This design was run with a modified .lib file in place of the original IHP SG13G2 PDK's. Gate delays, capacitances and power were changed (see the excerpt below), so these are not the results of the original IHP SG13G2. The PDK's .lef, .gds and wire RC files are unchanged.

==> config.mk <==
export PLATFORM = ihp-sg13g2
export DESIGN_NAME = counter_seq_ctrl_flat
export DESIGN_NICKNAME = d
export VERILOG_FILES = /design/src/rtl/counter_seq_ctrl_if.sv /design/src/rtl/counter_seq_ctrl.sv /design/src/flat_wrapper.sv
export SDC_FILE = /design/constraint.sdc
export NUM_CORES = 1
export LEC_CHECK = 0
export BUFFER_PORTS_ARGS = -buffer_cell sg13g2_buf_2
export CORE_MARGIN = 24
export CORE_UTILIZATION = 54
export DETAILED_ROUTE_END_ITERATION = 7
export GPL_TIMING_DRIVEN = 0
export LIB_FILES = /design/modified/sg13g2_stdcell_typ_1p20V_25C.lib
export PLACE_DENSITY = 0.77
export SYNTH_ARGS = -nofsm -noshare
export SYNTH_HDL_FRONTEND = slang
export SYNTH_SLANG_ARGS = --single-unit
==> constraint.sdc <==
create_clock -name clk -period 1.85 [get_ports clk]
set_input_delay 0.2775 -clock clk [delete_from_list [all_inputs] [get_ports clk]]
set_output_delay 0.2775 -clock clk [all_outputs]
set_load 0.1 [all_outputs]
==> src/rtl/counter_seq_ctrl_if.sv <==
// Control/status bundle between a sequencing master (user or control FSM)
// and the counter sequencing controller.
interface counter_seq_ctrl_if #(
    parameter int WIDTH = 8
);
    logic             start;
    logic             stop;
    logic             clear;
    logic             mode;
    logic [WIDTH-1:0] load_val;
    logic [WIDTH-1:0] count;
    logic             cnt_en;
    logic             tc;
    logic             done;
    logic             busy;
    logic [1:0]       state;

    modport master (
        output start, stop, clear, mode, load_val,
        input  count, cnt_en, tc, done, busy, state
    );

    modport slave (
        input  start, stop, clear, mode, load_val,
        output count, cnt_en, tc, done, busy, state
    );
endinterface

==> src/rtl/counter_seq_ctrl.sv <==
// Counter sequencing controller: loads a start value, paces decrements with a
// prescaler, supports pause/resume, clear, one-shot and auto-reload modes.
module counter_seq_ctrl #(
    parameter int WIDTH   = 8,
    parameter int PRE_DIV = 4
) (
    input  logic               clk,
    input  logic               rst_n,
    counter_seq_ctrl_if.slave  bus
);
    localparam int PW = (PRE_DIV > 1) ? $clog2(PRE_DIV) : 1;
    localparam logic [PW-1:0] PRE_LAST = PW'(PRE_DIV - 1);

    typedef enum logic [1:0] {
        IDLE  = 2'b00,
        RUN   = 2'b01,
        PAUSE = 2'b10,
        DONE  = 2'b11
    } state_e;

    state_e           state_q;
    logic [WIDTH-1:0] count_q;
    logic [PW-1:0]    pre_q;
    logic             cnt_en_q;
    logic             tc_q;
    logic             done_q;
    logic             busy_q;

    logic load_nz;
    logic tick;

    assign load_nz = (bus.load_val != '0);
    assign tick    = (pre_q == PRE_LAST);

    // Sequencer FSM; all outputs are registered alongside the state.
    // Priority each cycle: clear > stop > start > tick.
    always_ff @(posedge clk or negedge rst_n) begin
        if (!rst_n) begin
            state_q  <= IDLE;
            count_q  <= '0;
            pre_q    <= '0;
            cnt_en_q <= 1'b0;
            tc_q     <= 1'b0;
            done_q   <= 1'b0;
            busy_q   <= 1'b0;
        end else begin
            cnt_en_q <= 1'b0;
            tc_q     <= 1'b0;
            done_q   <= 1'b0;
            if (bus.clear) begin
                state_q <= IDLE;
                count_q <= '0;
                pre_q   <= '0;
                busy_q  <= 1'b0;
            end else begin
                case (state_q)
                    IDLE, DONE: begin
                        // stop is ignored here; a zero load completes at once
                        if (bus.start) begin
                            pre_q <= '0;
                            if (load_nz) begin
                                count_q <= bus.load_val;
                                state_q <= RUN;
                                busy_q  <= 1'b1;
                            end else begin
                                count_q <= '0;
                                state_q <= DONE;
                                tc_q    <= 1'b1;
                                done_q  <= 1'b1;
                                busy_q  <= 1'b0;
                            end
                        end
                    end
                    RUN: begin
                        if (bus.stop) begin
                            // pending tick suppressed, prescaler holds
                            state_q <= PAUSE;
                        end else if (bus.start) begin
                            // silent restart; a zero reload has nothing to count
                            pre_q   <= '0;
                            count_q <= bus.load_val;
                            if (!load_nz) begin
                                state_q <= DONE;
                                busy_q  <= 1'b0;
                            end
                        end else if (tick) begin
                            pre_q    <= '0;
                            cnt_en_q <= 1'b1;
                            if (count_q == WIDTH'(1)) begin
                                tc_q <= 1'b1;
                                if (bus.mode && load_nz) begin
                                    count_q <= bus.load_val;
                                end else begin
                                    count_q <= '0;
                                    done_q  <= 1'b1;
                                    state_q <= DONE;
                                    busy_q  <= 1'b0;
                                end
                            end else if (count_q != '0) begin
                                count_q <= count_q - WIDTH'(1);
                            end
                        end else begin
                            pre_q <= pre_q + PW'(1);
                        end
                    end
                    PAUSE: begin
                        // resume keeps the prescaler phase and current count
                        if (bus.start) begin
                            state_q <= RUN;
                        end
                    end
                    default: state_q <= IDLE;
                endcase
            end
        end
    end

    assign bus.count  = count_q;
    assign bus.cnt_en = cnt_en_q;
    assign bus.tc     = tc_q;
    assign bus.done   = done_q;
    assign bus.busy   = busy_q;
    assign bus.state  = state_q;
endmodule

==> src/flat_wrapper.sv <==
// flat-port wrapper written by rule: the top's interface ports become plain ports
module counter_seq_ctrl_flat 
#(
    parameter int WIDTH   = 8,
    parameter int PRE_DIV = 4
)
  (clk, rst_n, bus_start, bus_stop, bus_clear, bus_mode, bus_load_val, bus_count, bus_cnt_en, bus_tc, bus_done, bus_busy, bus_state);
  counter_seq_ctrl_if #(.WIDTH(WIDTH)) bus_i ();
  input  logic clk;
  input  logic rst_n;
  input wire logic [$bits(bus_i.start)-1:0] bus_start;
  input wire logic [$bits(bus_i.stop)-1:0] bus_stop;
  input wire logic [$bits(bus_i.clear)-1:0] bus_clear;
  input wire logic [$bits(bus_i.mode)-1:0] bus_mode;
  input wire logic [$bits(bus_i.load_val)-1:0] bus_load_val;
  output wire logic [$bits(bus_i.count)-1:0] bus_count;
  output wire logic [$bits(bus_i.cnt_en)-1:0] bus_cnt_en;
  output wire logic [$bits(bus_i.tc)-1:0] bus_tc;
  output wire logic [$bits(bus_i.done)-1:0] bus_done;
  output wire logic [$bits(bus_i.busy)-1:0] bus_busy;
  output wire logic [$bits(bus_i.state)-1:0] bus_state;
  assign bus_i.start = bus_start;
  assign bus_i.stop = bus_stop;
  assign bus_i.clear = bus_clear;
  assign bus_i.mode = bus_mode;
  assign bus_i.load_val = bus_load_val;
  assign bus_count = bus_i.count;
  assign bus_cnt_en = bus_i.cnt_en;
  assign bus_tc = bus_i.tc;
  assign bus_done = bus_i.done;
  assign bus_busy = bus_i.busy;
  assign bus_state = bus_i.state;
  counter_seq_ctrl #(.WIDTH(WIDTH), .PRE_DIV(PRE_DIV)) u_core (.clk(clk), .rst_n(rst_n), .bus(bus_i));
endmodule
==> ihp-sg13g2_excerpts/config.mk <==
# From ihp-sg13g2/config.mk (excerpt)
# A value set with ?= is a default, which the design's own settings replace.
export DONT_USE_CELLS += \
sg13g2_lgcp_1 \
sg13g2_sighold \
sg13g2_slgcp_1 \
sg13g2_dfrbp_2
export CORE_MARGIN ?= 17.5
export PLACE_DENSITY ?= 0.65
export MIN_ROUTING_LAYER    ?= Metal2
export MAX_ROUTING_LAYER    ?= Metal5
==> ihp-sg13g2_excerpts/tech.lef <==
# From ihp-sg13g2/lef/sg13g2_tech.lef (excerpt)
LAYER Metal2
  TYPE ROUTING ;
  DIRECTION VERTICAL ;
  PITCH 0.48 ;
  WIDTH 0.20 ;
END Metal2
LAYER Metal3
  TYPE ROUTING ;
  DIRECTION HORIZONTAL ;
  PITCH 0.42 ;
  WIDTH 0.20 ;
END Metal3
LAYER Metal4
  TYPE ROUTING ;
  DIRECTION VERTICAL ;
  PITCH 0.48 ;
  WIDTH 0.20 ;
END Metal4
LAYER Metal5
  TYPE ROUTING ;
  DIRECTION HORIZONTAL ;
  PITCH 0.42 ;
  WIDTH 0.20 ;
END Metal5
# From ihp-sg13g2/lef/sg13g2_stdcell.lef (excerpt)
SITE CoreSite
  CLASS CORE ;
  SIZE 0.48 BY 3.78 ;
END CoreSite
==> ihp-sg13g2_excerpts/setRC.tcl <==
# From ihp-sg13g2/setRC.tcl (excerpt)
# kohm/um and pF/um, for estimates until the routed wires are extracted.
set_layer_rc -layer Metal2 -resistance 2.53519E-03 -capacitance 1.69121E-04
set_layer_rc -layer Metal3 -resistance 1.54329E-03 -capacitance 1.82832E-04
set_layer_rc -layer Metal4 -resistance 6.31424E-04 -capacitance 1.66454E-04
set_layer_rc -layer Metal5 -resistance 6.84051E-04 -capacitance 8.57431E-05
set_wire_rc -signal -resistance 2.07259E-03 -capacitance 1.73072E-04
set_wire_rc -clock -resistance 2.48603E-03 -capacitance 1.44812E-04
==> ihp-sg13g2_excerpts/modified/cells.lib <==
/* modified .lib (not the original values) */
/* Excerpt of the modified library that the flow read. Cells: for some kinds of gate, the type with
   the most instances after synthesis of the first run. Some cells of the worst setup path after
   synthesis of the first run are included. Some of that path's arcs have their delay table, with
   only the index points near the path's slews and loads. Where several tables fit an arc's edges,
   the slowest sets its delay; tables that set no delay on this path are left out. The other tables
   are samples, cut to their first index points. Other cells, attributes and tables are omitted. */
/* /design/modified/sg13g2_stdcell_typ_1p20V_25C.lib (modified) */
library (sg13g2_stdcell_typ_1p20V_25C) {
  delay_model : table_lookup;
  capacitive_load_unit (1,pf);
  leakage_power_unit : "1pW";
  time_unit : "1ns";
  voltage_unit : "1V";
  nom_voltage : 1.2;
  power_lut_template (POWER_7x7ds1) {
    variable_1 : input_transition_time;
    variable_2 : total_output_net_capacitance;
  }
  lu_table_template (TIMING_DELAY_7x7ds1) {
    variable_1 : input_net_transition;
    variable_2 : total_output_net_capacitance;
  }
  power_lut_template (passive_POWER_7x1ds1) {
    variable_1 : input_transition_time;
  }
  cell (sg13g2_a21oi_1) {
    area : 9.072;
    cell_leakage_power : 91.5816;
    pin (Y) {
      direction : "output";
      function : "!((A1*A2)+B1)";
      max_capacitance : 0.3;
      timing () {
        related_pin : "B1";
        timing_sense : negative_unate;
        timing_type : combinational;
        when : "(A1 * !A2)";
        cell_rise (TIMING_DELAY_7x7ds1) {
          index_1 ("0.0966, 0.174, 0.3294");
          index_2 ("0.001, 0.0234, 0.039");
          values ( \
            "0.0800511, 0.238693, 0.340418", \
            "0.0986303, 0.27633, 0.379116", \
            "0.123694, 0.343542, 0.455943" \
          );
        }
      }
      internal_power () {
        related_pin : "B1";
        rise_power (POWER_7x7ds1) {
          index_1 ("0.0186, 0.0966, 0.174");
          index_2 ("0.001, 0.0234");
          values ( \
            "0.00288826, 0.00346453", \
            "0.00281171, 0.00314401", \
            "0.00301004, 0.00304542" \
          );
        }
      }
    }
    pin (A1) {
      direction : "input";
      capacitance : 0.00358656;
    }
    pin (A2) {
      direction : "input";
      capacitance : 0.00362889;
    }
    pin (B1) {
      direction : "input";
      capacitance : 0.00342517;
    }
  }
  cell (sg13g2_and2_1) {
    area : 9.072;
    cell_leakage_power : 119.721;
    pin (X) {
      direction : "output";
      function : "(A*B)";
      max_capacitance : 0.3;
      timing () {
        related_pin : "A";
        timing_sense : positive_unate;
        timing_type : combinational;
        cell_rise (TIMING_DELAY_7x7ds1) {
          index_1 ("0.0186, 0.0966, 0.174");
          index_2 ("0.001, 0.0234, 0.039");
          values ( \
            "0.102098, 0.208026, 0.275329", \
            "0.15167, 0.259097, 0.326283", \
            "0.184201, 0.2929, 0.360434" \
          );
        }
      }
    }
    pin (A) {
      direction : "input";
      capacitance : 0.00277139;
    }
    pin (B) {
      direction : "input";
      capacitance : 0.00276437;
    }
  }
  cell (sg13g2_buf_8) {
    area : 23.5872;
    cell_leakage_power : 568.006;
    pin (X) {
      direction : "output";
      function : "A";
      max_capacitance : 2.4;
      timing () {
        related_pin : "A";
        timing_sense : positive_unate;
        timing_type : combinational;
        cell_rise (TIMING_DELAY_7x7ds1) {
          index_1 ("0.3294, 0.6408");
          index_2 ("0.001, 0.1872");
          values ( \
            "0.255381, 0.388916", \
            "0.336787, 0.486186" \
          );
        }
      }
    }
    pin (A) {
      direction : "input";
      capacitance : 0.0087371;
    }
  }
  cell (sg13g2_dfrbpq_1) {
    area : 48.9888;
    cell_leakage_power : 423.728;
    pin (Q) {
      direction : "output";
      function : "IQ";
      max_capacitance : 0.3;
      timing () {
        related_pin : "CLK";
        timing_sense : non_unate;
        timing_type : rising_edge;
        cell_rise (TIMING_DELAY_7x7ds1) {
          index_1 ("0.0186, 0.0966, 0.174");
          index_2 ("0.108, 0.18");
          values ( \
            "0.565792, 0.812772", \
            "0.612891, 0.860028", \
            "0.644497, 0.891536" \
          );
        }
      }
    }
    pin (CLK) {
      direction : "input";
      capacitance : 0.00301895;
      internal_power () {
        rise_power (passive_POWER_7x1ds1) {
          index_1 ("0.0186, 0.0966, 0.174");
          values ( \
            "0.0148027, 0.0142851, 0.0143204" \
          );
        }
      }
    }
    pin (D) {
      direction : "input";
      capacitance : 0.00154739;
    }
    pin (RESET_B) {
      direction : "input";
      capacitance : 0.00554446;
    }
    ff (IQ,IQN) {
      clear : "RESET_B'";
      clocked_on : "CLK";
      next_state : "D";
    }
  }
  cell (sg13g2_inv_1) {
    area : 5.4432;
    cell_leakage_power : 61.1131;
    pin (Y) {
      direction : "output";
      function : "!(A)";
      max_capacitance : 0.3;
      timing () {
        related_pin : "A";
        timing_sense : negative_unate;
        timing_type : combinational;
        cell_rise (TIMING_DELAY_7x7ds1) {
          index_1 ("0.0186, 0.0966");
          index_2 ("0.001, 0.0234, 0.039");
          values ( \
            "0.0263228, 0.108668, 0.164015", \
            "0.0509868, 0.163045, 0.220598" \
          );
        }
      }
    }
    pin (A) {
      direction : "input";
      capacitance : 0.00312552;
    }
  }
  cell (sg13g2_mux2_1) {
    area : 18.144;
    cell_leakage_power : 270.973;
    pin (X) {
      direction : "output";
      function : "(!S*A0)+(S*A1)";
      max_capacitance : 0.3;
      timing () {
        related_pin : "A0";
        timing_sense : positive_unate;
        timing_type : combinational;
        cell_rise (TIMING_DELAY_7x7ds1) {
          index_1 ("0.0186, 0.0966, 0.174");
          index_2 ("0.001, 0.0234, 0.039");
          values ( \
            "0.0972031, 0.184091, 0.238706", \
            "0.140898, 0.228195, 0.282929", \
            "0.170631, 0.259027, 0.313937" \
          );
        }
      }
    }
    pin (A0) {
      direction : "input";
      capacitance : 0.00280836;
    }
    pin (A1) {
      direction : "input";
      capacitance : 0.00291346;
    }
    pin (S) {
      direction : "input";
      capacitance : 0.00510081;
    }
  }
  cell (sg13g2_nand2_1) {
    area : 7.2576;
    cell_leakage_power : 56.8719;
    pin (Y) {
      direction : "output";
      function : "!(A*B)";
      max_capacitance : 0.3;
      timing () {
        related_pin : "A";
        timing_sense : negative_unate;
        timing_type : combinational;
        cell_rise (TIMING_DELAY_7x7ds1) {
          index_1 ("0.0186, 0.0966");
          index_2 ("0.001, 0.0234");
          values ( \
            "0.0427098, 0.163297", \
            "0.0821665, 0.243484" \
          );
        }
      }
    }
    pin (A) {
      direction : "input";
      capacitance : 0.00349198;
    }
    pin (B) {
      direction : "input";
      capacitance : 0.00360353;
    }
  }
  cell (sg13g2_nor2b_1) {
    area : 9.072;
    cell_leakage_power : 74.2471;
    pin (Y) {
      direction : "output";
      function : "!(A+!B_N)";
      max_capacitance : 0.3;
      timing () {
        related_pin : "A";
        timing_sense : negative_unate;
        timing_type : combinational;
        cell_rise (TIMING_DELAY_7x7ds1) {
          index_1 ("0.0186, 0.0966");
          index_2 ("0.001, 0.0234, 0.039");
          values ( \
            "0.0459186, 0.218514, 0.335733", \
            "0.0757303, 0.264368, 0.381736" \
          );
        }
      }
    }
    pin (A) {
      direction : "input";
      capacitance : 0.00254343;
    }
    pin (B_N) {
      direction : "input";
      capacitance : 0.00197136;
    }
  }
  cell (sg13g2_o21ai_1) {
    area : 9.072;
    cell_leakage_power : 88.648;
    pin (Y) {
      direction : "output";
      function : "!((A1+A2)*B1)";
      max_capacitance : 0.3;
      timing () {
        related_pin : "A1";
        timing_sense : negative_unate;
        timing_type : combinational;
        cell_fall (TIMING_DELAY_7x7ds1) {
          index_1 ("0.0186, 0.0966");
          index_2 ("0.001, 0.0234");
          values ( \
            "0.0551478, 0.168247", \
            "0.0871225, 0.2101" \
          );
        }
      }
      internal_power () {
        related_pin : "B1";
        rise_power (POWER_7x7ds1) {
          index_1 ("0.0186, 0.0966, 0.174");
          index_2 ("0.001, 0.0234, 0.039");
          values ( \
            "0.00132913, 0.00173218, 0.0017262", \
            "0.00120876, 0.00154695, 0.00157753", \
            "0.00132513, 0.00143342, 0.00154043" \
          );
        }
      }
    }
    pin (A1) {
      direction : "input";
      capacitance : 0.00424815;
    }
    pin (A2) {
      direction : "input";
      capacitance : 0.00420916;
    }
    pin (B1) {
      direction : "input";
      capacitance : 0.00404413;
    }
  }
  cell (sg13g2_or2_1) {
    area : 9.072;
    cell_leakage_power : 81.5754;
    pin (X) {
      direction : "output";
      function : "(A+B)";
      max_capacitance : 0.3;
      timing () {
        related_pin : "A";
        timing_sense : positive_unate;
        timing_type : combinational;
        cell_rise (TIMING_DELAY_7x7ds1) {
          index_1 ("0.0186, 0.0966");
          index_2 ("0.001, 0.0234");
          values ( \
            "0.0941324, 0.204309", \
            "0.156196, 0.267247" \
          );
        }
      }
    }
    pin (A) {
      direction : "input";
      capacitance : 0.00301187;
    }
    pin (B) {
      direction : "input";
      capacitance : 0.00280249;
    }
  }
  cell (sg13g2_xnor2_1) {
    area : 14.5152;
    cell_leakage_power : 183.081;
    pin (Y) {
      direction : "output";
      function : "!(A^B)";
      max_capacitance : 0.3;
      timing () {
        related_pin : "A";
        timing_sense : non_unate;
        timing_type : combinational;
        cell_fall (TIMING_DELAY_7x7ds1) {
          index_1 ("0.0186, 0.0966, 0.174");
          index_2 ("0.001, 0.0234, 0.039");
          values ( \
            "0.0881692, 0.261543, 0.379232", \
            "0.140425, 0.32857, 0.44734", \
            "0.174614, 0.386581, 0.510008" \
          );
        }
      }
    }
    pin (A) {
      direction : "input";
      capacitance : 0.00742076;
    }
    pin (B) {
      direction : "input";
      capacitance : 0.00671657;
    }
  }
}
The following results are with the modified .lib, not the original.
After elaboration in Yosys (flattened, before gate mapping)
Cells that the tools add are included.
{"block": "totals", "in_bits": 14, "out_inout_bits": 14, "ff_bits": 16, "word_cells": 93}
{"block": "op_classes", "mux": 57, "n_eq_ne": 17, "reduce_logical": 10, "add_sub_neg": 2}
{"operator": "8-bit 2-to-1 mux", "count": 9}
{"operator": "2-bit 2-to-1 mux", "count": 15}
{"operator": "1-bit 2-to-1 mux", "count": 27}
{"operator": "8-bit case mux with 2 select lines", "count": 1}
{"operator": "8-bit nonzero test", "count": 2}
{"operator": "5-bit by 4-bit inequality test with 1-bit output (second input constant)", "count": 2}
{"operator": "5-bit inequality test (second input constant)", "count": 2}
{"operator": "3-bit inequality test (second input constant)", "count": 3}
{"operator": "8-bit by 1-bit == test with 1-bit output (second input constant)", "count": 1}
{"operator": "4-bit by 3-bit inequality test with 1-bit output (second input constant)", "count": 2}
{"operator": "4-bit inequality test (second input constant)", "count": 2}
{"operator": "8-bit by 1-bit subtractor with 8-bit output (second input constant)", "count": 1}
{"operator": "7-bit AND reduction", "count": 1}
{"operator": "2-bit == test (second input constant)", "count": 3}
{"operator": "1-bit case mux with 2 select lines", "count": 3}
{"operator": "2-bit case mux with 3 select lines", "count": 1}
{"operator": "6-bit AND reduction", "count": 1}
{"operator": "5-bit by 3-bit inequality test with 1-bit output (second input constant)", "count": 1}
{"operator": "5-bit AND reduction", "count": 1}
{"operator": "2-bit case mux with 2 select lines", "count": 1}
{"operator": "3-bit AND reduction", "count": 1}
{"operator": "3-bit nonzero test", "count": 1}
{"operator": "2-bit by 1-bit adder with 2-bit output (second input constant)", "count": 1}
{"operator": "2-bit by 1-bit == test with 1-bit output (second input constant)", "count": 1}
{"operator": "other kinds (3)", "count": 3}

Longest topological paths before layout
Gate-level depths: netlist of the first run.
{"block": "logic_depth", "depth_word": 9, "mapped_depth": 7, "mapped_depth_nobuf": 5}

Worst setup path after synthesis of the first run
No wires, ideal clock.
{"block": "synth_timing", "path_kind": "reg-to-reg", "start": "register u_core.state_q[0] (netlist: u_core.bus.state[0])", "end": "register u_core.count_q[2] (netlist: u_core.bus.count[2])", "stages_incl_launch_ff": 8, "t_arrival_ps": 2039, "path_slack_ps": -340, "period_less_slack_ps": 2190, "n_path_buf": 2, "setup_time_ps": 151, "cell_sequence": "dfrbpq_1 buf_16 xnor2_1 a221oi_1 buf_8 o21ai_1 a21oi_1 a21o_1"}
{"block": "synth_between", "elab_chain_cells": 4, "elab_cells_between_ends": 12, "classes_between": "eq/ne (6); mux (2); reduce/logical (4)"}
{"element": "start: declaration", "line_no": "counter_seq_ctrl.sv:21", "rtl": "state_e state_q;"}
{"element": "start signal: assignment", "line_no": "counter_seq_ctrl.sv:39", "rtl": "state_q <= IDLE;"}
{"element": "start signal: assignment", "line_no": "counter_seq_ctrl.sv:51", "rtl": "state_q <= IDLE;"}
{"element": "start signal: assignment", "line_no": "counter_seq_ctrl.sv:63", "rtl": "state_q <= RUN;"}
{"element": "2-bit == test or 2-bit zero test (tied branches)", "line_no": "counter_seq_ctrl.sv:56", "rtl": "case (state_q)"}
{"element": "2-bit OR reduction", "line_no": "counter_seq_ctrl.sv:56"}
{"element": "3-bit inequality test (no source line), or another cell as far along"}
{"element": "5-bit AND reduction (no source line) or 8-bit 2-to-1 mux (tied branches)"}
{"element": "end signal: assignment", "line_no": "counter_seq_ctrl.sv:62", "rtl": "count_q <= bus.load_val;"}
{"element": "end signal: assignment", "line_no": "counter_seq_ctrl.sv:81", "rtl": "count_q <= bus.load_val;"}
{"element": "end signal: assignment", "line_no": "counter_seq_ctrl.sv:92", "rtl": "count_q <= bus.load_val;"}
{"element": "end: declaration", "line_no": "counter_seq_ctrl.sv:22", "rtl": "logic [WIDTH-1:0] count_q;"}
Parallel ways exist; a longest one is shown, timed or not.
A chain may end at the register's enable or synchronous reset.

Final worst setup path of the first run
{"block": "layout_timing", "start": "register u_core.state_q[0] (netlist: u_core.bus.state[0])", "end": "register u_core.count_q[3] (netlist: u_core.bus.count[3])"}
Same word-level chain as after synthesis.

The excerpt's cells in the synthesized netlist of the first run
{"lib_cell": "dfrbpq_1", "count": 16, "area_um2": 783.8}
{"lib_cell": "o21ai_1", "count": 16, "area_um2": 145.2}
{"lib_cell": "a21oi_1", "count": 15, "area_um2": 136.1}
{"lib_cell": "nand2_1", "count": 7, "area_um2": 50.8}
{"lib_cell": "nor2b_1", "count": 5, "area_um2": 45.4}
{"lib_cell": "mux2_1", "count": 4, "area_um2": 72.6}
{"lib_cell": "and2_1", "count": 4, "area_um2": 36.3}
{"lib_cell": "or2_1", "count": 4, "area_um2": 36.3}
{"lib_cell": "buf_8", "count": 3, "area_um2": 70.8}
{"lib_cell": "inv_1", "count": 3, "area_um2": 16.3}
{"lib_cell": "xnor2_1", "count": 1, "area_um2": 14.5}
{"lib_cell": "other types (24)", "count": 58, "area_um2": 736.6}
{"lib_cell": "all cells", "count": 136, "area_um2": 2144.6}

Worst setup path after synthesis of the first run, arc by arc
No wires, ideal clock.
{"block": "synth_launch", "path_kind": "reg-to-reg", "launch_clk_at_ns": 0.0000}
{"lib_cell": "dfrbpq_1", "arc": "CLK->Q", "edges": "rise->rise", "in_slew_ns": 0.0000, "fanout": 2, "load_pF": 0.1177, "cell_delay_ns": 0.5878}
{"lib_cell": "buf_16", "arc": "A->X", "edges": "rise->rise", "in_slew_ns": 0.5967, "fanout": 8, "load_pF": 0.0314, "cell_delay_ns": 0.3366}
{"lib_cell": "xnor2_1", "arc": "A->Y", "edges": "rise->fall", "in_slew_ns": 0.0776, "fanout": 2, "load_pF": 0.0070, "cell_delay_ns": 0.1767}
{"lib_cell": "a221oi_1", "arc": "B1->Y", "edges": "fall->rise", "in_slew_ns": 0.2249, "fanout": 4, "load_pF": 0.0187, "cell_delay_ns": 0.3615}
{"lib_cell": "buf_8", "arc": "A->X", "edges": "rise->rise", "in_slew_ns": 0.3370, "fanout": 10, "load_pF": 0.0430, "cell_delay_ns": 0.2875}
{"lib_cell": "o21ai_1", "arc": "A1->Y", "edges": "rise->fall", "in_slew_ns": 0.0798, "fanout": 1, "load_pF": 0.0033, "cell_delay_ns": 0.0928}
{"lib_cell": "a21oi_1", "arc": "B1->Y", "edges": "fall->rise", "in_slew_ns": 0.1302, "fanout": 1, "load_pF": 0.0032, "cell_delay_ns": 0.1046}
{"lib_cell": "a21o_1", "arc": "B1->X", "edges": "rise->rise", "in_slew_ns": 0.0807, "fanout": 1, "load_pF": 0.0015, "cell_delay_ns": 0.0914}
{"block": "synth_path_end", "t_arrival_ns": 2.0390, "required_time_ns": 1.6995, "path_slack_ns": -0.3395}

The following results are with the modified .lib, not the original.
==> results.sh, run 1 <==
export IMPL_slowest_stage="a221oi_1"
export IMPL_die_w_um=111
export IMPL_die_height_um=111
export IMPL_synth_flop_cell="dfrbpq_1"
export IMPL_cts_tree="done"
export IMPL_reg2regPathDepth=8
export IMPL_critPathRequiredTime_ns=2.05
export IMPL_finalSetupViolCount=0
export IMPL_r2r_slack_ns=0.05
export IMPL_antenna_found_initial=0
export IMPL_rows=16
export IMPL_ant_nets=0
export IMPL_route_detailed_drc=0
export IMPL_skew_ns=0.00867
export IMPL_status="finished, final reports clean"
export IMPL_grt_pass1_vias=1147
export IMPL_finalHoldWorstSlack_ns=0.189
export IMPL_clk_latency_ns=0.33
export IMPL_cp_slowest_stage_delay_ns=0.35
export IMPL_synth_top_area_share_pct=36.5
export IMPL_ios=28
export IMPL_fmax_ghz=0.555
export IMPL_via_count=1186
export IMPL_grt_max_degree=9
export IMPL_slew_viol_final=0
export IMPL_io_buffer_count=25
export IMPL_grt_util_all_layers_pct=5.41
export IMPL_p_leak_nw=60.4
export IMPL_drt_total_wl_um=4760
export IMPL_fin_crit_sh_pct=97.4
export IMPL_power_total_w=0.00117
export IMPL_clockBufferDepth=2
export IMPL_critPathLaunchType="flip-flop"
export IMPL_ys_types=35
export IMPL_ys_ff_latch=16
export IMPL_synth_compound_area_share_pct=23.4
export IMPL_synth_area_top_cells="dfrbpq_1 (37%), a21o_1 (7.1%), o21ai_1 (6.8%)"
export IMPL_hold_class="in2async"
export IMPL_clockRootBuffer="buf_2"
export IMPL_relSlewSlack_pct=84.1
export IMPL_syn_inst=136
export IMPL_cp_cell_sequence="buf_16 > xnor2_1 > a221oi_1 > buf_8 > buf_16 > o21ai_1 > a21oi_1 > a21o_1"
export IMPL_path_clk_slew_ns=0.10
export IMPL_rsz0062_at_grt="yes"
export IMPL_tightest_slew_ns=0.398
export IMPL_yosys_area_top_type="dfrbpq_1"
export IMPL_first_pass_iters=4
export IMPL_powerDensity_mw_per_mm2=439
export IMPL_synth_nets=150
export IMPL_wire_per_inst_um=25.9
export IMPL_numCtsBuffers=5
export IMPL_diodes=0
export IMPL_worst_setup_path_type="reg2reg"
export IMPL_cp_top_family="compound AO/OA/AOI/OAI gates"
export IMPL_layout_nets=198
export IMPL_synthMuxAreaShare_pct=4.31
export IMPL_yosys_warnings=1
export IMPL_synthXorXnorAreaFrac_pct=1.35
export IMPL_arrival_ns=2.00
export IMPL_cts_hold_buf=0
export IMPL_path_buf_inv=3
export IMPL_overflow=0
export IMPL_final_util_pct=70.0
export IMPL_drv_fanout=0
export IMPL_dp_hpwl_um=3690
export IMPL_finalHoldViolations=0
export IMPL_reg2reg_to="u_core.bus.count[3]"
export IMPL_synth_simple_area_share_pct=26.5
export IMPL_crit_top_cell="buf_16"
export IMPL_maxCapViolCount=0
export IMPL_start_util_pct=56.4
export IMPL_drt_iter0_markers=106
export IMPL_fin_crit_ns=1.80
export IMPL_routed_via_density=6.45
export IMPL_syn_area_mm2=0.00214
export IMPL_core_mm2=0.00380
export IMPL_grt_pass1_wl_um=7380
export IMPL_worstPathMaxFanout=8
export IMPL_htree_levels=2
export IMPL_end_kind="flip-flop"
export IMPL_drive_gt1_share_pct=36.4
export IMPL_r2r_start="u_core.bus.state[0]"
export IMPL_gp_congestion=0.486
export IMPL_tapCellCount=0
export IMPL_synth_area_per_cell_um2=15.8
export IMPL_synth_comb_area_leader="simple AND/OR/NAND/NOR gates"
export IMPL_synth_common_cells="dfrbpq_1 (16), o21ai_1 (16), a21oi_1 (15)"
export IMPL_area_growth_pct=24.1
export IMPL_cts_sinks=16
export IMPL_ir_worst_vdd_uv=4010
export IMPL_dieArea_mm2=0.0123
export IMPL_ys_seq_area_share_pct=36.5
state kept, by name, summed over array words and instances, names as in the netlist:
register           flops
u_core.pre_q           2
u_core.bus.done        1
u_core.bus.busy        1
u_core.bus.count       8
u_core.bus.tc          1
u_core.bus.cnt_en      1
u_core.bus.state       2
power breakdown:
part	total, W	switching, W	internal (W)
sequential	0.000691	0.0000227	0.000669
combinational	0.000330	0.000195	0.000135
clock	0.000148	0.0000816	0.0000661
cell usage in the layout, fill, tap and decap left out, types with 2 or more instances in the layout:
| cell | instances |
|---|---|
| nand2_1 | 7 |
| dfrbpq_2 | 10 |
| buf_8 | 5 |
| nor2_1 | 5 |
| nor4_1 | 2 |
| dfrbpq_1 | 6 |
| o21ai_1 | 16 |
| nor3_1 | 3 |
| a221oi_1 | 3 |
| inv_1 | 3 |
| buf_2 | 33 |
| buf_16 | 2 |
| nand2b_1 | 5 |
| nor4_2 | 4 |
| or4_1 | 2 |
| buf_1 | 12 |
| buf_4 | 2 |
| nand3b_1 | 3 |
| a21oi_1 | 15 |
| nand4_1 | 2 |
| a21o_1 | 12 |
| mux2_1 | 4 |
| and2_1 | 3 |
| nor2_2 | 2 |
| or2_1 | 4 |
| nor2b_1 | 5 |
stage by stage:
stage / instances / area, µm² / setup slack (ns) / TNS, ns
after global routing: 184 / 2660 / -0.0578 / -0.373
after global placement: 161 / 2390 / -0.0366 / -0.0366
after detailed placement: 168 / 2440 / -0.390 / -3.15
after CTS: 180 / 2580 / 0.0276 / 0
final: 184 / 2660 / 0.0489 / 0
after floorplan: 136 / 2160 / -0.0283 / -0.0550
worst max path at each step:
stage                                   start                  end  slack (ns)  cells after the start
after global placement        bus_load_val[0]  u_core.bus.count[6]       -0.04                      7
after CTS                 u_core.bus.state[0]  u_core.bus.count[3]        0.03                      8
after detailed placement            bus_start  u_core.bus.count[3]       -0.39                      8
after floorplan           u_core.bus.state[0]  u_core.bus.count[2]       -0.03                      7
final                     u_core.bus.state[0]  u_core.bus.count[3]        0.05                      8
after global routing      u_core.bus.state[0]  u_core.bus.count[2]       -0.06                      8
what timing repair did:
action                                  4_1_cts  5_1_grt
endpoints found under the setup margin        9       12
setup buffers                                 5        4
resized for setup                             5        7
gates cloned                                  0        0
pin swaps                                     4       10
kinds of logic after synthesis:
kind of cell	count (synthesis)
AO/OA/AOI/OAI	48
XOR/XNOR	2
buffers and inverters	10
flip-flops	16
multiplexers	5
AND/OR/NAND/NOR	55
metal layers:
| metal | GRT usage, % | up-vias | routed length [µm] |
|---|---|---|---|
| Metal1 | - | 603 | - |
| Metal2 | 14.2 | 530 | 2520 |
| Metal3 | 8.21 | 53 | 2010 |
| Metal4 | 0 | 0 | 233 |
| Metal5 | 0 | - | 0 |
area by class of cell:
type | instances | area (µm²)
multi-input combinational | 110 | 1210
fill | 178 | 1140
sequential | 16 | 802
timing repair buffer | 41 | 419
buffer | 6 | 145
clock buffer | 7 | 59.9
inverter | 4 | 23.6
(Power assumes the default switching activity.)
==> run 2, diff against run 1 <==
--- a/config.mk
+++ b/config.mk
@@ -6,12 +6,14 @@
 export NUM_CORES = 1
 export LEC_CHECK = 0
 export BUFFER_PORTS_ARGS = -buffer_cell sg13g2_buf_2
+export CELL_PAD_IN_SITES_DETAIL_PLACEMENT = 1
+export CELL_PAD_IN_SITES_GLOBAL_PLACEMENT = 1
 export CORE_MARGIN = 24
-export CORE_UTILIZATION = 54
+export CORE_UTILIZATION = 39
 export DETAILED_ROUTE_END_ITERATION = 7
 export GPL_TIMING_DRIVEN = 0
 export LIB_FILES = /design/modified/sg13g2_stdcell_typ_1p20V_25C.lib
-export PLACE_DENSITY = 0.77
+export PLACE_DENSITY = 0.75
 export SYNTH_ARGS = -nofsm -noshare
 export SYNTH_HDL_FRONTEND = slang
 export SYNTH_SLANG_ARGS = --single-unit
==> constraint.sdc (replaced) <==
create_clock -name clk -period 1.6 [get_ports clk]
set_input_delay 0.24 -clock clk [delete_from_list [all_inputs] [get_ports clk]]
set_output_delay 0.24 -clock clk [all_outputs]
set_load 0.1 [all_outputs]
The following results are with the modified .lib, not the original.
==> run 2 against run 1 <==
The run now ends with setup timing unresolved. Clock power rose by 61%. Cell area rose by 6.3%. Utilization decreased by 14 points. Clock skew is 0.0011 ns lower. Critical endpoint is now u_core.bus.count[0]. Highest routed layer unchanged.
==> results.sh, run 2 (synthesis gave the netlist of run 1 again) <==
export IMPL_cp_top_family="compound AO/OA/AOI/OAI gates"
export IMPL_finalHoldViolations=0
export IMPL_rsz0062_at_grt="yes"
export IMPL_first_pass_iters=4
export IMPL_slew_viol_final=0
export IMPL_grt_pass1_wl_um=8680
export IMPL_p_leak_nw=84.4
export IMPL_diodes=0
export IMPL_slowest_stage="a221oi_1"
export IMPL_numCtsBuffers=5
export IMPL_critPathRequiredTime_ns=1.77
export IMPL_rows=18
export IMPL_arrival_ns=1.97
export IMPL_switching_share_pct=25.9
export IMPL_fin_crit_sh_pct=113
export IMPL_cts_sinks=16
export IMPL_largest_reg_flops=8
export IMPL_reg2reg_to="u_core.bus.count[0]"
export IMPL_core_mm2=0.00503
export IMPL_die_w_um=122
export IMPL_path_buf_inv=3
export IMPL_hold_path_endpoint="u_core.bus.count[7]"
export IMPL_dp_hpwl_um=4170
export IMPL_die_height_um=122
export IMPL_min_from="bus_load_val[7]"
export IMPL_dieArea_mm2=0.0149
export IMPL_cts_hold_buf=0
export IMPL_regArea_um2=804
export IMPL_overflow=0
export IMPL_reg2regPathDepth=8
export IMPL_clockRootBuffer="buf_4"
export IMPL_final_common_cell="buf_1"
export IMPL_routed_via_density=6.47
export IMPL_layout_setup_ws_ns=-0.207
export IMPL_grt_max_degree=9
export IMPL_crit_top_cell="buf_8"
export IMPL_maxCapViolCount=0
export IMPL_worst_setup_path_type="reg2reg"
export IMPL_worstPathMaxFanout=6
export IMPL_via_count=1301
export IMPL_layout_nets=215
export IMPL_fin_crit_ns=1.81
export IMPL_clk_latency_ns=0.34
export IMPL_r2r_start="u_core.bus.state[1]"
export IMPL_p_sw_w=0.000377
export IMPL_io_buffer_count=25
export IMPL_area_growth_pct=31.9
export IMPL_wire_per_inst_um=30.1
export IMPL_relSlewSlack_pct=82.7
export IMPL_grt_util_all_layers_pct=5.42
export IMPL_sequentialPowerShare_pct=55.4
export IMPL_cts_tree="done"
export IMPL_violations="setup timing"
export IMPL_critPathLaunchType="flip-flop"
export IMPL_r2r_slack_ns=-0.21
export IMPL_antenna_found_initial=0
export IMPL_ios=28
export IMPL_clockBufferDepth=2
export IMPL_drv_fanout=0
export IMPL_gp_congestion=0.495
export IMPL_fin_setup_tns_ns=-1.48
export IMPL_skew_ns=0.00762
export IMPL_ant_nets=0
export IMPL_powerDensity_mw_per_mm2=514
export IMPL_cp_cell_sequence="buf_1 > nor2b_2 > a221oi_1 > buf_8 > buf_8 > a21oi_2 > o21ai_1 > a22oi_1"
export IMPL_htree_levels=2
export IMPL_fmax_ghz=0.553
export IMPL_drive_gt1_share_pct=35.3
export IMPL_n_fill_cell=361
export IMPL_layout_common_cells="buf_1 (31), buf_2 (26), o21ai_1 (16)"
export IMPL_ir_worst_vdd_uv=8350
export IMPL_tapCellCount=0
export IMPL_dp_slack_ns=-0.603
export IMPL_hold_class="in2reg"
export IMPL_end_kind="flip-flop"
export IMPL_tightest_slew_ns=0.434
export IMPL_drt_total_wl_um=6060
export IMPL_pwr_share_comb_pct=28.2
export IMPL_p_int_w=0.00108
export IMPL_multi_input_area_mm2=0.00123
export IMPL_drt_iter0_markers=77
export IMPL_route_detailed_drc=0
export IMPL_power_frac_clock_pct=16.4
export IMPL_cp_slowest_stage_delay_ns=0.35
export IMPL_start_util_pct=42.6
export IMPL_finalSetupViolCount=13
export IMPL_path_clk_slew_ns=0.07
export IMPL_grt_pass1_vias=1302
export IMPL_holdPathStages=3
export IMPL_status="finished with violations"
-- run 2: cell count changes in the layout (fill, tap and decap cells not counted), moves of 2 or more --
cell	previous run	this run
buf_4	2	7
nand2_1	7	5
buf_1	12	31
nand2_2	1	3
buf_2	33	26
-- run 2: metal layers --
metal	up-vias	wire [µm]	global-route usage, %
Metal2	637	3310	13.8
Metal5	-	0	0
Metal4	0	130	0
Metal1	641	-	-
Metal3	23	2620	8.50
-- run 2: how the worst max path moves through the flow --
| stage | start | end | slack [ns] | cells after the start |
|---|---|---|---|---|
| floorplan | u_core.bus.state[0] | u_core.bus.count[2] | -0.28 | 7 |
| global placement | bus_load_val[0] | u_core.bus.count[6] | -0.33 | 7 |
| detailed placement | u_core.bus.count[0] | u_core.bus.count[6] | -0.60 | 7 |
| CTS | u_core.bus.state[0] | u_core.bus.count[4] | -0.19 | 8 |
| global route | u_core.bus.state[1] | u_core.bus.count[0] | -0.30 | 7 |
| finish | u_core.bus.state[1] | u_core.bus.count[0] | -0.21 | 8 |
-- run 2: what timing repair did --
action / CTS / global route
gates resized for setup: 17 / 4
setup endpoints to repair: 13 / 14
setup buffers: 18 / 11
pin swaps: 14 / 10
gates cloned: 0 / 0
-- run 2: through the flow --
stage               std cells  util, %  instance area [µm²]  hold WS (ns)  power, W
finish                    201     56.2                 2830         0.199   0.00145
global placement          161     47.6                 2390         0.396   0.00115
CTS                       192     55.4                 2790         0.185   0.00145
floorplan                 136        -                 2170         0.320   0.00108
detailed placement        168     48.6                 2440         0.407   0.00116
global route              201     56.2                 2830         0.192   0.00150
-- run 2: final cells by class --
| cell class | instances | area share, % |
|---|---|---|
| Multi-Input combinational cell | 110 | 43.5 |
| Sequential cell | 16 | 28.4 |
| Timing Repair Buffer | 60 | 21.2 |
| Clock buffer | 7 | 3.08 |
| Buffer | 4 | 3.01 |
| Inverter | 4 | 0.834 |
-- run 2: power groups by stage --
stage	registers [W]	logic, W	clock network (W)
after floorplan	0.000912	0.000165	0
after global placement	0.000816	0.000335	0
after detailed placement	0.000817	0.000347	0
after CTS	0.000806	0.000402	0.000241
after global routing	0.000807	0.000437	0.000261
final	0.000805	0.000409	0.000238
-- run 2: worst register-to-register path, stage by stage, from the launching register on --
cell,delay (ns)
dfrbpq_2,0.29
buf_1,0.16
nor2b_2,0.09
a221oi_1,0.35
buf_8,0.29
buf_8,0.15
a21oi_2,0.06
o21ai_1,0.10
a22oi_1,0.15
==> run 3, diff against run 2 <==
--- a/config.mk
+++ b/config.mk
@@ -9,11 +9,11 @@
 export CELL_PAD_IN_SITES_DETAIL_PLACEMENT = 1
 export CELL_PAD_IN_SITES_GLOBAL_PLACEMENT = 1
 export CORE_MARGIN = 24
-export CORE_UTILIZATION = 39
+export CORE_UTILIZATION = 43
 export DETAILED_ROUTE_END_ITERATION = 7
 export GPL_TIMING_DRIVEN = 0
 export LIB_FILES = /design/modified/sg13g2_stdcell_typ_1p20V_25C.lib
-export PLACE_DENSITY = 0.75
+export PLACE_DENSITY = 0.78
 export SYNTH_ARGS = -nofsm -noshare
 export SYNTH_HDL_FRONTEND = slang
 export SYNTH_SLANG_ARGS = --single-unit
==> constraint.sdc (replaced) <==
create_clock -name clk -period 1.8 [get_ports clk]
set_input_delay 0.27 -clock clk [delete_from_list [all_inputs] [get_ports clk]]
set_output_delay 0.27 -clock clk [all_outputs]
set_load 0.1 [all_outputs]
The following results are with the modified .lib, not the original.
==> run 3 against run 2 <==
The flow now finishes without violations. Combinational power shrank 17%. Cell area shrank 4.9%. Via count fell by 7.1%. Global-route usage decreased by 0.091 points. Sequential power shrank 11%. Setup slack improved by 0.25 ns. Sequential share of layout area is 1.4 points higher. Final cell count is 4.5% lower. Routed wire length is 9.6% lower. Critical endpoint unchanged. Largest cell class unchanged. Largest power group unchanged.
==> results.sh, run 3 (synthesis gave the netlist of run 1 again) <==
export IMPL_end_kind="flip-flop"
export IMPL_area_growth_pct=25.5
export IMPL_drv_fanout=0
export IMPL_power_total_w=0.00127
export IMPL_drt_iter0_markers=65
export IMPL_powerDensity_mw_per_mm2=473
export IMPL_htree_levels=2
export IMPL_core_mm2=0.00480
export IMPL_fin_crit_sh_pct=97.5
export IMPL_grt_max_degree=9
export IMPL_critPathLaunchType="flip-flop"
export IMPL_drt_metal2_wl_um=3010
export IMPL_drive_gt1_share_pct=33.3
export IMPL_start_util_pct=44.7
export IMPL_cp_startpoint="u_core.bus.count[0]"
export IMPL_relSlewSlack_pct=79.6
export IMPL_ant_nets=0
export IMPL_dp_cells=168
export IMPL_antenna_found_initial=0
export IMPL_largest_reg_flops=8
export IMPL_min_from="bus_stop"
export IMPL_final_cells=192
export IMPL_path_clk_slew_ns=0.06
export IMPL_cts_tree="done"
export IMPL_finalHoldViolations=0
export IMPL_overflow=0
export IMPL_io_buffer_count=25
export IMPL_maxCapViolCount=0
export IMPL_clockBufferDepth=2
export IMPL_hold_class="in2reg"
export IMPL_sequentialPowerShare_pct=56.3
export IMPL_power_frac_clock_pct=17.1
export IMPL_diodes=0
export IMPL_grt_pass1_wl_um=8170
export IMPL_cts_sinks=16
export IMPL_wl_metal3_um=2300
export IMPL_rows=18
export IMPL_drt_total_wl_um=5480
export IMPL_cts_hold_buf=0
export IMPL_p_sw_w=0.000328
export IMPL_clk_latency_ns=0.34
export IMPL_pwr_share_comb_pct=26.6
export IMPL_wl_metal4_um=163
export IMPL_tapCellCount=0
export IMPL_fin_crit_ns=1.76
export IMPL_r2r_start="u_core.bus.count[0]"
export IMPL_first_pass_iters=4
export IMPL_final_common_cell="buf_2"
export IMPL_dieArea_mm2=0.0141
export IMPL_status="finished, final reports clean"
export IMPL_skew_ns=0.00842
export IMPL_tightest_slew_ns=0.511
export IMPL_numCtsBuffers=5
export IMPL_reg2reg_to="u_core.bus.count[0]"
export IMPL_crit_end="u_core.bus.count[0]"
export IMPL_route_detailed_drc=0
export IMPL_ios=28
export IMPL_die_height_um=119
export IMPL_grt_util_all_layers_pct=5.33
export IMPL_gp_congestion=0.493
export IMPL_layout_common_cells="buf_2 (27), buf_1 (23), o21ai_1 (16)"
export IMPL_rsz0062_at_grt="yes"
export IMPL_fin_setup_tns_ns=0
export IMPL_slew_viol_final=0
export IMPL_switching_share_pct=25.7
export IMPL_critPathRequiredTime_ns=1.97
export IMPL_arrival_ns=1.93
export IMPL_grt_pass1_vias=1244
export IMPL_worst_setup_path_type="reg2reg"
export IMPL_finalSetupViolCount=0
export IMPL_fmax_ghz=0.570
export IMPL_die_w_um=119
export IMPL_dp_hpwl_um=4080
export IMPL_n_fill_cell=337
export IMPL_ir_worst_vdd_uv=4230
export IMPL_reg2regPathDepth=7
export IMPL_via_count=1209
export IMPL_clockRootBuffer="buf_4"
export IMPL_p_int_w=0.000945
export IMPL_r2r_slack_ns=0.04
export IMPL_wire_per_inst_um=28.5
export IMPL_routed_via_density=6.30
export IMPL_worstPathMaxFanout=5
export IMPL_layout_nets=205
export IMPL_p_leak_nw=80.5
==> run 3: what timing repair did <==
action                                 CTS  global route
pin swaps                                5            11
endpoints found under the hold margin    0             0
resized for setup                        8             4
setup buffers                            7            11
setup endpoints to repair               11            13
==> run 3: layout make-up <==
type	instances	area [µm²]	share of cell area [%]
buffer	4	85.3	3.17
clock buffer	8	94.3	3.51
inverter	4	23.6	0.877
multi-input combinational	110	1200	44.7
sequential	16	802	29.8
timing repair buffer	50	483	17.9
==> run 3: worst min path at each step <==
stage / end / slack [ns] / depth (start not counted)
2_1_floorplan: u_core.bus.cnt_en / 0.35 / 1
3_3_place_gp: u_core.bus.busy / 0.40 / 2
3_5_place_dp: u_core.bus.count[7] / 0.40 / 2
4_1_cts: u_core.bus.cnt_en / 0.20 / 2
5_1_grt: u_core.bus.cnt_en / 0.19 / 2
6_report: u_core.bus.cnt_en / 0.21 / 2
==> run 3: layer usage <==
| layer | track usage (%) | vias to the layer above | share of wire (%) |
|---|---|---|---|
| Metal2 | 13.8 | 557 | 55 |
| Metal4 | 0 | 0 | 3.0 |
| Metal1 | - | 622 | - |
| Metal5 | 0 | - | 0 |
| Metal3 | 8.19 | 30 | 42 |
==> run 3: worst max-delay path: stages, from the launching register on <==
cell and delay (ns):
dfrbpq_2 0.28, buf_8 0.16, or4_1 0.38, o21ai_1 0.23
buf_1 0.23, a21oi_2 0.11, o21ai_1 0.09, a22oi_1 0.12
==> run 3: power groups by stage <==
stage / sequential, W / combinational (W) / clock, W
3_5_place_dp: 0.000726 / 0.000308 / 0
5_1_grt: 0.000719 / 0.000359 / 0.000240
3_3_place_gp: 0.000725 / 0.000298 / 0
2_1_floorplan: 0.000811 / 0.000146 / 0
6_report: 0.000716 / 0.000338 / 0.000218
4_1_cts: 0.000714 / 0.000331 / 0.000224
==> run 3: metrics by stage <==
stage	utilization (%)	cell area (µm²)	setup WS, ns	hold WS [ns]
global placement	49.8	2390	-0.164	0.396
detailed placement	50.8	2440	-0.504	0.400
finish	56.0	2690	0.0447	0.213
floorplan	-	2160	-0.0780	0.350
CTS	55.1	2640	0.00136	0.202
global route	56.0	2690	-0.0651	0.192
